--- config.mk ---
export PLATFORM = ihp-sg13g2
export DESIGN_NAME = mem_pipe
export DESIGN_NICKNAME = d
export VERILOG_FILES = /design/src/rtl/mem_pipe.sv
export SDC_FILE = /design/constraint.sdc
export NUM_CORES = 1
export LEC_CHECK = 0
export BUFFER_PORTS_ARGS = -buffer_cell sg13g2_buf_2
export CAP_MARGIN = 20
export CORE_MARGIN = 24
export CORE_UTILIZATION = 64
export CTS_BUF_LIST = sg13g2_buf_2 sg13g2_buf_4 sg13g2_buf_8
export DETAILED_ROUTE_END_ITERATION = 8
export MAX_ROUTING_LAYER = Metal4
export PLACE_DENSITY = 0.84
export SYNTH_ARGS = -nofsm -noshare
export SYNTH_HDL_FRONTEND = slang
export SYNTH_SLANG_ARGS = --single-unit
--- constraint.sdc ---
create_clock -name clk -period 1.6 [get_ports clk]
set_input_delay 0.24 -clock clk [delete_from_list [all_inputs] [get_ports clk]]
set_output_delay 0.24 -clock clk [all_outputs]
set_load 0.02 [all_outputs]
--- src/rtl/mem_pipe.sv ---
// Single-port synchronous word memory with a valid/ready request port,
// per-byte write enables and a configurable read-latency pipeline.
// After reset, or when clear is pulsed, a sweep writes INIT_VALUE to every
// word, one word per cycle, before requests are accepted again.
module mem_pipe #(
   parameter int                  WORD_SIZE    = 16,
   parameter int                  MEM_SIZE     = 32,
   parameter int                  ADDR_SIZE    = 5,
   parameter int                  READ_LATENCY = 2,
   parameter logic [WORD_SIZE-1:0] INIT_VALUE  = '0
) (
   input  logic                   clk,
   input  logic                   reset,
   input  logic                   clear,
   input  logic                   req_valid,
   output logic                   req_ready,
   input  logic                   req_write,
   input  logic [ADDR_SIZE-1:0]   req_addr,
   input  logic [WORD_SIZE-1:0]   req_wdata,
   input  logic [WORD_SIZE/8-1:0] req_be,
   output logic                   rsp_valid,
   output logic [WORD_SIZE-1:0]   rsp_data,
   output logic                   rsp_err,
   output logic                   init_done
);

   localparam int NBYTES = WORD_SIZE / 8;
   // One extra bit so MEM_SIZE == 2**ADDR_SIZE is still representable.
   localparam logic [ADDR_SIZE:0]   MEM_LIMIT = (ADDR_SIZE + 1)'(MEM_SIZE);
   localparam logic [ADDR_SIZE-1:0] LAST_ADDR = ADDR_SIZE'(MEM_SIZE - 1);

   typedef enum logic [1:0] {
      CLEAR = 2'd0,
      RUN   = 2'd1,
      DRAIN = 2'd2
   } state_t;

   state_t                 state;
   state_t                 state_nxt;
   logic [ADDR_SIZE-1:0]   sweep_addr;
   logic                   sweep_last;
   logic                   accept;
   logic                   in_range;
   logic                   wr_fire;
   logic                   rd_fire;
   logic                   pipe_empty;
   logic [WORD_SIZE-1:0]   rd_word;

   logic [WORD_SIZE-1:0]   bank [MEM_SIZE];

   // Read pipeline: index 0 is loaded at the accept edge, the last index
   // drives the response outputs.
   logic [READ_LATENCY-1:0] vld_p;
   logic [READ_LATENCY-1:0] err_p;
   logic [WORD_SIZE-1:0]    data_p [READ_LATENCY];

   function automatic logic [WORD_SIZE-1:0] merge_bytes(
      input logic [WORD_SIZE-1:0] old_word,
      input logic [WORD_SIZE-1:0] new_word,
      input logic [NBYTES-1:0]    be
   );
      logic [WORD_SIZE-1:0] merged;
      merged = old_word;
      for (int i = 0; i < NBYTES; i++) begin
         if (be[i]) merged[8*i +: 8] = new_word[8*i +: 8];
      end
      return merged;
   endfunction

   // Ready and init_done come straight from the state register.
   assign req_ready  = (state == RUN);
   assign init_done  = (state == RUN);
   assign accept     = req_valid & req_ready;
   assign in_range   = ({1'b0, req_addr} < MEM_LIMIT);
   assign wr_fire    = accept & req_write & in_range;
   assign rd_fire    = accept & ~req_write;
   assign pipe_empty = ~|vld_p;
   assign sweep_last = (sweep_addr == LAST_ADDR);
   // Out-of-range reads return zero rather than touching the array.
   assign rd_word    = in_range ? bank[req_addr] : '0;

   assign rsp_valid  = vld_p[READ_LATENCY-1];
   assign rsp_data   = data_p[READ_LATENCY-1];
   assign rsp_err    = err_p[READ_LATENCY-1];

   // State register; reset always restarts the sweep.
   always_ff @(posedge clk or negedge reset) begin
      if (!reset) state <= CLEAR;
      else        state <= state_nxt;
   end

   // Next-state logic: sweep -> run -> (clear) drain reads -> sweep.
   always_comb begin
      state_nxt = state;
      case (state)
         CLEAR:   if (sweep_last) state_nxt = RUN;
         RUN:     if (clear)      state_nxt = DRAIN;
         DRAIN:   if (pipe_empty) state_nxt = CLEAR;
         default: state_nxt = CLEAR;
      endcase
   end

   // Sweep address: walks the array in CLEAR, parked at zero otherwise.
   always_ff @(posedge clk or negedge reset) begin
      if (!reset) begin
         sweep_addr <= '0;
      end else if (state == CLEAR) begin
         sweep_addr <= sweep_last ? '0 : sweep_addr + 1'b1;
      end else begin
         sweep_addr <= '0;
      end
   end

   // Array write port: sweep writes have priority, requests only run in RUN.
   always_ff @(posedge clk) begin
      if (state == CLEAR) begin
         bank[sweep_addr] <= INIT_VALUE;
      end else if (wr_fire) begin
         bank[req_addr] <= merge_bytes(bank[req_addr], req_wdata, req_be);
      end
   end

   // Read pipeline: capture at accept, then shift; data only moves with a
   // valid so the output word holds until the next response.
   always_ff @(posedge clk or negedge reset) begin
      if (!reset) begin
         vld_p <= '0;
         err_p <= '0;
         for (int k = 0; k < READ_LATENCY; k++) data_p[k] <= '0;
      end else begin
         vld_p[0] <= rd_fire;
         if (rd_fire) begin
            data_p[0] <= rd_word;
            err_p[0]  <= ~in_range;
         end
         for (int k = 1; k < READ_LATENCY; k++) begin
            vld_p[k] <= vld_p[k-1];
            if (vld_p[k-1]) begin
               data_p[k] <= data_p[k-1];
               err_p[k]  <= err_p[k-1];
            end
         end
      end
   end

endmodule

; Yosys cells after proc, flatten, opt, wreduce, memory -nomap -nowiden
; Memory sizes are Yosys's and may differ from the RTL's.
; Cells that the tools add are included.
[totals]
ram_bits = 512
output_inout_bits = 20
regBits = 41
mem_count = 1
[mem_list]
columns = name, words, word_bits, read_ports, rd_clocked_by_memory_dff, wr, line
row1 = bank, 32, 16, 1, 0, 1, 49  ; logic [WORD_SIZE-1:0] bank [MEM_SIZE];
[classes]
eq_ne = 6
n_reduce_logical = 4
n_addsub = 1
bitwise_logic = 4
n_mux = 20
[ops]
columns = operator, n
row1 = 8-bit two-way mux, 6
row2 = 16-bit two-way mux, 1
row3 = 16-bit OR reduction, 1
row4 = 5-bit two-way mux, 3
row5 = 1-bit two-way mux, 6
row6 = 2-bit two-way mux, 3
row7 = "2-bit inequality test, second input constant", 3
row8 = 2-bit one-hot mux with 3 select lines, 1
row9 = "5-bit by 1-bit adder with 5-bit output, second input constant", 1
row10 = "5-bit equality test, second input constant", 1
row11 = 1-bit AND, 3
row12 = 3-bit AND reduction, 1
row13 = "2-bit by 1-bit equality test with 1-bit output, second input constant", 1
row14 = "2-bit equality test, second input constant", 1
row15 = 2-bit logical NOT, 1
row16 = 2-bit OR reduction, 1
row17 = 1-bit inverter, 1

; Depth between registers and ports, before layout
; Gate-level depths: netlist (run 1).
[logic_depth]
word_depth = 8
ltp_mapped = 12

; Least setup slack after synthesis (run 1)
; Ideal clock, no wire load.
[synth_timing]
kind = input to register
start = input port req_addr[0]
end = memory bank[0][7]
setup_ps = 123
cell_stages = 9
t_required_ps = 1477
path_slack_ps = 127
arrival_ps = 1350
cell_sequence = buf_8 > buf_4 > mux4_1 > mux2_1 > a221oi_1 > nand3b_1 > buf_4 > buf_4 > a21oi_1
[synth_via]
elab_chain_len = 5
[synth_rtl]
columns = item, line
row1 = from (decl), 18  ; input logic [ADDR_SIZE-1:0] req_addr,
row2 = memory read 32 x 16 bit, --
row3 = 8-bit two-way mux (3 in a row), --
row4 = 16-bit two-way mux (no source line), --
row5 = to (decl), 49
; Parallel ways exist; a longest one is shown, timed or not. The select of a mux whose other input is x is not followed.

; Worst setup path after layout (run 1)
[layout_timing]
start = input port req_addr[1]
end = memory bank[17][11]
; Same word-level chain as after synthesis.

==> results of run 1 <==
[worst paths after layout]
path / endpoint / depth (start not counted) / start / slack, ns
min in group clk: bank[2][4] / 3 / req_wdata[4] / 0.21
max in group asynchronous: data_p[25] / 3 / reset / 0.95
setup reg to reg: bank[30][0] / 11 / state[0] / -0.09
setup / recovery: bank[17][11] / 11 / req_addr[1] / -0.13
hold / removal: rsp_data[13] / 1 / reset / 0.09
hold reg to reg: bank[28][14] / 2 / bank[28][14] / 0.29
[final cells by class]
cell class / count / area, µm² / share of cell area, %
diodes: 1 / 5.443 / 0.007994
clock buffers: 97 / 2288 / 3.360
clock inverters: 2 / 23.59 / 0.03464
inverters: 319 / 1740 / 2.555
multi-input cells: 1789 / 22070 / 32.42
flip-flops and latches: 553 / 27090 / 39.79
tie cells: 513 / 3723 / 5.468
repair buffers: 865 / 11140 / 16.37
[report_power, final]
| group | internal (mW) | switching, mW |
|---|---|---|
| Clock | 4.47 | 3.67 |
| Combinational | 6.58 | 8.04 |
| Sequential | 24.4 | 1.64 |
| Total | 35.4 | 13.4 |
[critical path, delay by kind of cell]
family	cells	cell delay (ns)
AO/OA/AOI/OAI	2	0.38
buffers and inverters	6	0.75
multiplexers	1	0.15
AND/OR/NAND/NOR	2	0.42
[flip-flops by register name, summed over array words and instances, names as in the netlist]
register	count
data_p	16
state	2
rsp_data	16
sweep_addr	5
bank	512
vld_p	2
[routing by layer]
| layer | vias to the layer above | global-route usage (%) | routed length, µm |
|---|---|---|---|
| Metal5 | - | - | 0 |
| Metal2 | 14293 | 39.00 | 69060 |
| Metal4 | 0 | 3.271 | 24050 |
| Metal3 | 3076 | 22.34 | 60290 |
| Metal1 | 13203 | - | - |
[timing repair]
action | 4_1_cts | 5_1_grt
endpoints found under the hold margin | 0 | 1
hold buffers | 0 | 1
endpoints found under the setup margin | 245 | 409
resized for setup | 31 | 136
pin swaps | 6 | 50
setup buffers | 12 | 35
gates cloned | 0 | 0
[synth_stat cells, types with 13 or more instances]
| cell type | n | area (µm²) |
|---|---|---|
| buf_2 | 157 | 1424 |
| inv_1 | 317 | 1725 |
| nor3_1 | 330 | 2994 |
| dfrbpq_1 | 553 | 27090 |
| nand3_1 | 123 | 1116 |
| nor2_1 | 153 | 1110 |
| buf_4 | 142 | 2061 |
| nand2_1 | 86 | 624.2 |
| nand2_2 | 13 | 141.5 |
| mux2_1 | 51 | 925.3 |
| buf_8 | 63 | 1486 |
| nor3_2 | 33 | 538.9 |
| a22oi_1 | 113 | 1226 |
| a21oi_1 | 55 | 499.0 |
| and2_1 | 31 | 281.2 |
| nand2b_1 | 48 | 435.5 |
| mux4_1 | 115 | 4382 |
| o21ai_1 | 259 | 2350 |
| a221oi_1 | 261 | 3788 |
| buf_1 | 69 | 500.8 |
| nand3b_1 | 16 | 203.2 |
| nor2b_1 | 43 | 390.1 |
[logic make-up (layout without fill, tap and decap cells)]
| family | Yosys count | after routing | share of synthesized area [%] |
|---|---|---|---|
| AO/OA/AOI/OAI | 697 | 697 | 14.21 |
| flip-flops | 553 | 553 | 48.25 |
| AND/OR/NAND/NOR | 922 | 922 | 14.95 |
| XOR/XNOR | 4 | 4 | 0.1034 |
| multiplexers | 166 | 166 | 9.453 |
| other | 2 | 514 | 0.02585 |
| buffers and inverters | 752 | 1283 | 13.01 |
[metrics by stage]
stage	power (mW)	hold slack, ns	util [%]	TNS [ns]
2_1_floorplan	33.63	0.1911	-	0
3_3_place_gp	38.23	0.2789	74.76	-72.52
3_5_place_dp	39.15	0.2855	74.78	-170.53
4_1_cts	47.24	0.002816	77.75	0
5_1_grt	50.14	0.02880	78.99	-9.924
6_report	48.75	0.08948	78.99	-3.011
==> summary.md, run 1 <==
| Metric | Value |
|---|---|
| Worst path slowest cell | nor4_1 |
| Filler cells | 2833 |
| Seq cells post-synth | 553 |
| Placed Cells | around 4000 |
| Antenna violations before repair | 1 |
| TritonCTS clock tree | built |
| Cell Count, Final, Fillers Out | slightly above 4000 |
| Core area | between 80000 and 90000 µm² |
| Cell count after synthesis | 3096 |
| TritonCTS sink count | 553 |
| Most frequent cells in the layout | 553 x dfrbpq_1, 512 x tiehi, 319 x buf_1 |
| Slew Viols, Final | 0 |
| Die area | approximately 120000 µm² |
| Worst setup EP type | flip-flop |
| I/O pin total | 48 |
| Clk root buf | buf_8 |
| Final period util | 108.3% |
| Post-synthesis sequential area ratio | between 40% and 50% |
| Synth Cell Area | between 50000 and 60000 µm² |
| Synth cell types | 38 |
| Fin crit period | ~1.7 ns |
| Highest Clock Rate | between 500 and 600 MHz |
| MaxCap Viol Count | 0 |
| Critical path's most frequent cell | buf_8 |
| Final GP Congestion | around 0.68 |
| P&R area growth vs syn | 21.27% |
| Starting density of the core | 65.14% |
| DRC | 0 |
| Clock transition at path regs | about 0.030 ns |
| Vias in the first global route | roughly 28000 |
| Gr ovfl total | 0 |
| Worst slew pin tran | between 0.5 and 0.6 ns |
| Power Dens Cells | around 700 nW/µm² |
| Dpl hpwl | roughly 110000 µm |
| Placed Area | approximately 64000 µm² |
| Most used flip-flop cell after synthesis | dfrbpq_1 |
| Layout cell share with drive strength beyond 1 | 18.22% |
| P_leak | 1751 nW |
| Via count | 30572 |
| Pre-CTS setup slack | -0.6364 ns |
| Critical path, cell by cell | buf_2, buf_8, buf_2, buf_8, mux4_1, nor2_1, nor4_1, o21ai_1, buf_8, buf_1, a221oi_1 |
| Worst Path Required | approximately 1.8 ns |
| GRT Util Overall | around 22% |
| CP Data Arrival Time | between 1.5 and 2 ns |
| Clock Skew | around 0.016 ns |
| Drt pass-1 iters | 5 |
| First-pass GRT wire length | roughly 220000 µm |
| Hold WC Path Type | in -> async |
| Kind of critical path | in -> reg |
| Layout Nets | approximately 4200 |
| Largest net degree at the start of global routing | 17 |
| Commonest non-fill, non-tap cell in the layout | dfrbpq_1 |
| DRT iter0 DRCs | 4178 |
| Synth Area per Inst | about 18 µm² |
| Final setup fails | 99 |
| Rel. slew slack | ~78% |
| Design area | roughly 68000 µm² |
| Die Span Y | ~340 µm |
| Num rows | 77 |
| Routed Antenna Nets | 0 |
| Failing checks | max-fanout violations, negative setup slack |
| Final Hold Viols | 0 |
| Clock Latency Late Sink | between 0.3 and 0.4 ns |
| Max H-tree Level | 4 |
| Worst setup SP type | input pin |
| Routed wire per std cell | roughly 37 µm |
| Status | finished, violations left |
| Die width | between 300 and 400 µm |
| Total CTS buffers | 87 |
| Yosys warning count | 1 |
| Well Taps | 0 |
| Port Buffers | 46 |
| Setup WS post-layout | -0.1326 ns |
| Clock Path Buffers | 3 |
| CP peak stage delay | around 0.33 ns |
| Via/cell ratio | around 7.4 |
| RSZ-0062 raised after global routing | true |
| Peak supply drop | around 22 mV |
| Worst-path fanout max | 8 |
| Final wirelength | ~150000 µm |
| Max-fanout violation count | 1 |
No activity file was read; power rests on OpenSTA's default activity.
==> inputs of run 2 (changes only) <==
- CORE_UTILIZATION: 64 -> 44
- PLACE_DENSITY: 0.84 -> not set
==> run 2 against run 1 <==
The flow finishes with violations (max-fanout violations). Setup slack gained 0.13 ns. Routed wire length shrank 10%. Non-clock buffer count grew 35. Global-route usage shrank 6.8 points. Fmax grew 8.3%. Clock power is essentially flat. Critical path depth is the same. Clock skew shrank 0.00060 ns. Largest cell class unchanged. Highest routed layer unchanged.
==> summary.md, run 2 (synthesis gave the netlist of run 1 again) <==
| Metric | Value |
|---|---|
| TritonCTS sink count | between 500 and 600 |
| CP peak stage delay | 0.22 ns |
| Vias in the first global route | between 20000 and 30000 |
| R2R depth | 11 |
| Gr ovfl total | 0 |
| Metal4 Usage GRT | less than 1% |
| Failing checks | max-fanout violations |
| Num rows | 93 |
| Metal3 WL | around 67000 µm |
| Commonest non-fill, non-tap cell in the layout | dfrbpq_1 |
| Most crowded layer after global routing | Metal2 |
| Worst setup EP type | flip-flop |
| Critical path, cell by cell | nand3b_1, buf_8, buf_1, o21ai_1, buf_2, a22oi_1, buf_2, buf_8, buf_8, and2_2, a221oi_1 |
| Most frequent cells in the layout | 549 x dfrbpq_1, 512 x tiehi, 319 x inv_1 |
| Crit path from | state[0] |
| Highest Clock Rate | 625.2 MHz |
| Die area | approximately 160000 µm² |
| P_leak | 4004 nW |
| Clock transition at path regs | ~0.030 ns |
| Hold WC Path Type | in -> reg |
| Kind of critical path | reg -> reg |
| Via/cell ratio | roughly 6.4 |
| Port Buffers | 46 |
| Register area | between 20000 and 30000 µm² |
| Clock Path Buffers | 3 |
| Worst slew pin tran | 0.3882 ns |
| Die width | 405.2 µm |
| CP Data Arrival Time | around 1.8 ns |
| Max H-tree Level | 4 |
| Worst setup SP type | flip-flop |
| Top reg by flops | bank |
| Clk root buf | buf_8 |
| First-pass GRT wire length | between 200000 and 250000 µm |
| Layout cell share with drive strength beyond 1 | 19.86% |
| Drt pass-1 iters | 5 |
| Antenna violations before repair | 0 |
| GRT Metal3 Usage | 18.85% |
| TritonCTS clock tree | built |
| Core area | ~130000 µm² |
| DRT iter0 DRCs | 1940 |
| Critical path depth | 11 |
| Filler cells | 6643 |
| Setup slack, reg-to-reg | between 0.0004 and 0.0005 ns |
| Clock Skew | between 0.015 and 0.02 ns |
| Dpl hpwl | 107100 µm |
| Peak supply drop | ~16 mV |
| I/O pin total | 48 |
| Worst Path Required | approximately 1.8 ns |
| Starting density of the core | about 45% |
| Routed wl Metal4 | between 6000 and 7000 µm |
| Max reg flops | 512 |
| Worst path slowest cell | dfrbpq_2 |
| Diodes inserted | 0 |
| DRC | 0 |
| Final GP Congestion | between 0.6 and 0.7 |
| Status | finished, violations left |
| Final setup fails | 0 |
| RSZ-0062 raised after global routing | true |
| Max-fanout violation count | 1 |
| Capture point of the worst path | bank[28][10] |
| Top Family by Delay on Critical Path | buffers and inverters |
| Setup TNS | 0 ns |
| R2r startpoint | state[0] |
| Buf/Inv on CP | 6 |
| GR Util Metal2 | between 20% and 30% |
| Die Span Y | around 410 µm |
| Fin crit period | roughly 1.6 ns |
| Slew Viols, Final | 0 |
| Routed Antenna Nets | 0 |
| Worst-path fanout max | 7 |
| Critical path's most frequent cell | buf_8 |
| Total CTS buffers | 87 |
| Final wirelength | around 140000 µm |
| Routed wire per std cell | around 33 µm |
| GRT Util Overall | between 10 and 15% |
| Via count | 26664 |
| Final Util | a little under three fifths |
| Largest net degree at the start of global routing | 17 |
| Final Hold Viols | 0 |
| P&R area growth vs syn | 23.62% |
| MaxCap Viol Count | 0 |
| Clock Latency Late Sink | approximately 0.40 ns |
| Power Dens Cells | 694.9 nW/µm² |
| Well Taps | 0 |
| Layout Nets | roughly 4200 |
| Final period util | between 90 and 100% |
| Rel. slew slack | 84.52% |
| Area occupied by multi-input gates | 22140 µm² |
| Reg2reg end | bank[28][10] |
| WL Metal2 | roughly 65000 µm |
run 2: cell count changes in the layout (fill, tap and decap cells not counted), moves of 5 or more:
cell,previous run,this run
buf_1,319,297
buf_16,8,25
buf_2,203,230
buf_4,140,132
buf_8,291,312
nor4_1,11,6
nor4_2,3,8
run 2: final cells by class:
type | count | area share [%]
clock buffer | 98 | 3.330
multi-input combinational | 1789 | 31.90
timing repair buffer | 900 | 17.83
sequential | 553 | 39.04
clock inverter | 3 | 0.02614
inverter | 319 | 2.507
tie | 513 | 5.364
run 2: worst min path at each step:
stage / from / endpoint / slack, ns / cells past startpoint
finish: req_wdata[14] / bank[18][14] / 0.24 / 6
CTS: req_wdata[4] / bank[30][4] / 0.19 / 4
global placement: data_p[22] / data_p[22] / 0.27 / 2
global route: req_wdata[0] / bank[29][0] / 0.21 / 4
floorplan: vld_p[0] / vld_p[1] / 0.19 / 0
detailed placement: data_p[27] / data_p[27] / 0.28 / 2
run 2: timing repair:
action | 4_1_cts | 5_1_grt
setup endpoints to repair | 166 | 391
resized for setup | 12 | 155
pin swaps | 6 | 73
hold endpoints to repair | 3 | 0
hold buffers | 2 | 0
setup buffers | 10 | 45
run 2: tightest hold or removal path, stage by stage:
cell     delay (ns)
buf_2          0.06
inv_1          0.04
a21oi_2        0.07
buf_8          0.09
nand3_1        0.05
o21ai_1        0.05
run 2: where the power goes:
group	internal (mW)	switching, mW	total, mW
Clock	4.51	3.66	8.17
Sequential	24.4	1.40	25.7
Combinational	6.91	7.40	14.3
run 2: through the flow:
step | instances | hold slack (ns) | setup WS (ns) | total power [mW] | instance area (µm²)
floorplan | 3607 | 0.1911 | 0.1269 | 33.63 | 59860
global placement | 4023 | 0.2712 | -0.7439 | 39.18 | 65580
global route | 4175 | 0.2051 | -0.06328 | 49.99 | 69410
finish | 4175 | 0.2448 | 0.0004239 | 48.23 | 69410
detailed placement | 4023 | 0.2778 | -0.7728 | 39.43 | 65580
CTS | 4136 | 0.1916 | 0.02214 | 47.52 | 68110
run 2: per-layer routing:
metal	share of wire [%]	up-vias
Metal1	-	13280
Metal2	47	12458
Metal3	48	926
Metal4	4.4	0
Metal5	0	-
==> inputs of run 3 (changes only) <==
- SETUP_SLACK_MARGIN: not set -> 0.1
==> run 3 against run 2 <==
The run still ends with max-fanout violations unresolved. Worst hold slack gained 0.0067 ns. Die area is the same. Sequential power is essentially flat. Utilization grew 2.0 points. Non-clock buffer count grew 57. Sequential share of layout area shrank 1.4 points. Clock power is essentially flat. Via count grew 0.87%. Critical path type unchanged. Highest routed layer unchanged.
==> summary.md, run 3 (synthesis gave the netlist of run 1 again) <==
| Metric | Value |
|---|---|
| Status | finished, violations left |
| Failing checks | max-fanout violations |
| GRT Util Overall | between 10% and 20% |
| Dpl hpwl | between 100000 and 150000 µm |
| Worst slew pin tran | slightly above 0.4 ns |
| Die area | approximately 160000 µm² |
| Slew Viols, Final | 0 |
| Final setup fails | 0 |
| CP Data Arrival Time | roughly 1.8 ns |
| Highest Clock Rate | between 600 and 700 MHz |
| Vias in the first global route | 27280 |
| DRT iter0 DRCs | around 1900 |
| DRC | 0 |
| Largest net degree at the start of global routing | 17 |
| P&R area growth vs syn | 28.11% |
| Worst setup EP type | flip-flop |
| Clock Skew | 0.01467 ns |
| Gr ovfl total | 0 |
| Reg2reg end | bank[30][10] |
| Total CTS buffers | between 80 and 90 |
| Antenna violations before repair | 0 |
| TritonCTS clock tree | built |
| Commonest non-fill, non-tap cell in the layout | dfrbpq_1 |
| Via/cell ratio | 6.356 |
| Clock transition at path regs | about 0.030 ns |
| Power Dens Cells | approximately 700 nW/µm² |
| Via count | about 27000 |
| Die Span Y | ~400 µm |
| Final wirelength | ~140000 µm |
| Max reg flops | just over 500 |
| Final period util | a little over nine tenths |
| Final Hold Viols | 0 |
| Hold endpoint | bank[30][4] |
| Die width | around 410 µm |
| Hold WC Path Type | in -> reg |
| Worst Hold Launch | req_wdata[4] |
| RSZ-0062 raised after global routing | true |
| Clock Latency Late Sink | 0.40 ns |
| TritonCTS sink count | 553 |
| Layout Nets | ~4200 |
| Most frequent cells in the layout | 549 x dfrbpq_1, 512 x tiehi, 356 x buf_8 |
| Setup TNS | 0 ns |
| Final GP Congestion | 0.6371 |
| MaxCap Viol Count | 0 |
| Layout cell share with drive strength beyond 1 | 23.09% |
| Pre-CTS setup slack | -0.7728 ns |
| Num rows | 93 |
| Worst setup SP type | flip-flop |
| I/O pin total | 48 |
| Worst Hold Depth | 4 |
| Starting density of the core | 44.72% |
| Routed wire per std cell | between 30 and 40 µm |
| Setup slack, reg-to-reg | 0.02 ns |
| Worst Path Required | around 1.9 ns |
| First-pass GRT wire length | a little over 200000 µm |
| Core area | between 100000 and 150000 µm² |
| Drt pass-1 iters | 5 |
| Rel. slew slack | between 80% and 90% |
| R2r startpoint | state[0] |
| R2R depth | 11 |
| Fin crit period | roughly 1.6 ns |
| Filler cells | 6413 |
| Well Taps | 0 |
| Routed Antenna Nets | 0 |
| Diodes inserted | 0 |
| Clk root buf | buf_8 |
| Top reg by flops | bank |
| Kind of critical path | reg -> reg |
| Max H-tree Level | 4 |
| Worst-path fanout max | 7 |
| Setup WS post-layout | roughly 0.018 ns |
| Peak supply drop | 14.70 mV |
| Clock Path Buffers | 3 |
| Port Buffers | 46 |
| Max-fanout violation count | 1 |
| P_leak | ~4000 nW |
run 3: cell count changes in the layout (fill, tap and decap cells not counted), moves of 12 or more:
cell	before	now
nor3_1	303	257
nor3_2	60	106
buf_8	312	356
buf_16	25	51
buf_4	132	120
run 3: stage by stage:
stage / instance area, µm² / power (mW) / cells / util, % / hold slack, ns
3_3_place_gp: 65580 / 39.18 / 4023 / 52.24 / 0.2712
6_report: 71930 / 49.50 / 4232 / 57.29 / 0.2515
5_1_grt: 71930 / 51.24 / 4232 / 57.29 / 0.2037
3_5_place_dp: 65580 / 39.43 / 4023 / 52.24 / 0.2778
2_1_floorplan: 59860 / 33.63 / 3607 / - / 0.1911
4_1_cts: 68500 / 47.64 / 4152 / 54.56 / 0.1916
run 3: worst max-delay path, stage by stage, from the launching register on:
cell and delay (ns):
dfrbpq_2 0.21, nand3b_1 0.13, buf_8 0.12, buf_8 0.08, or4_1 0.18, buf_2 0.10
a22oi_1 0.11, buf_2 0.13, buf_8 0.10, buf_16 0.08, and2_2 0.12, a221oi_1 0.08
run 3: how the worst max path moves through the flow:
| stage | start | to | slack (ns) | depth (start not counted) |
|---|---|---|---|---|
| after floorplan | req_addr[0] | bank[0][7] | 0.13 | 9 |
| after global placement | req_addr[0] | bank[6][8] | -0.74 | 10 |
| after detailed placement | req_addr[0] | bank[6][8] | -0.77 | 10 |
| after CTS | state[0] | bank[18][4] | 0.05 | 10 |
| after global routing | state[0] | bank[19][4] | -0.04 | 12 |
| final | state[0] | bank[30][10] | 0.02 | 11 |
run 3: per-layer routing:
layer	vias to the layer above	GRT usage [%]	wire, µm
Metal5	-	-	0
Metal1	13403	-	-
Metal3	929	18.89	67050
Metal2	12565	23.91	66820
Metal4	0	0.5610	6771
run 3: area by class of cell:
type / count / area, µm² / share of cell area (%)
tie: 513 / 3723 / 5.176
sequential: 553 / 27100 / 37.67
clock inverter: 3 / 18.14 / 0.02523
multi-input combinational: 1789 / 22610 / 31.44
clock buffer: 98 / 2312 / 3.214
timing repair buffer: 957 / 14430 / 20.06
inverter: 319 / 1740 / 2.419
run 3: power breakdown:
group | internal (mW) | switching [mW]
Sequential | 24.4 | 1.40
Clock | 4.51 | 3.69
Combinational | 7.81 | 7.73
run 3: timing repair:
action	4_1_cts	5_1_grt
setup buffers	26	80
resized for setup	56	366
endpoints found under the hold margin	3	0
hold buffers	2	0
setup endpoints to repair	505	509
pin swaps	24	151
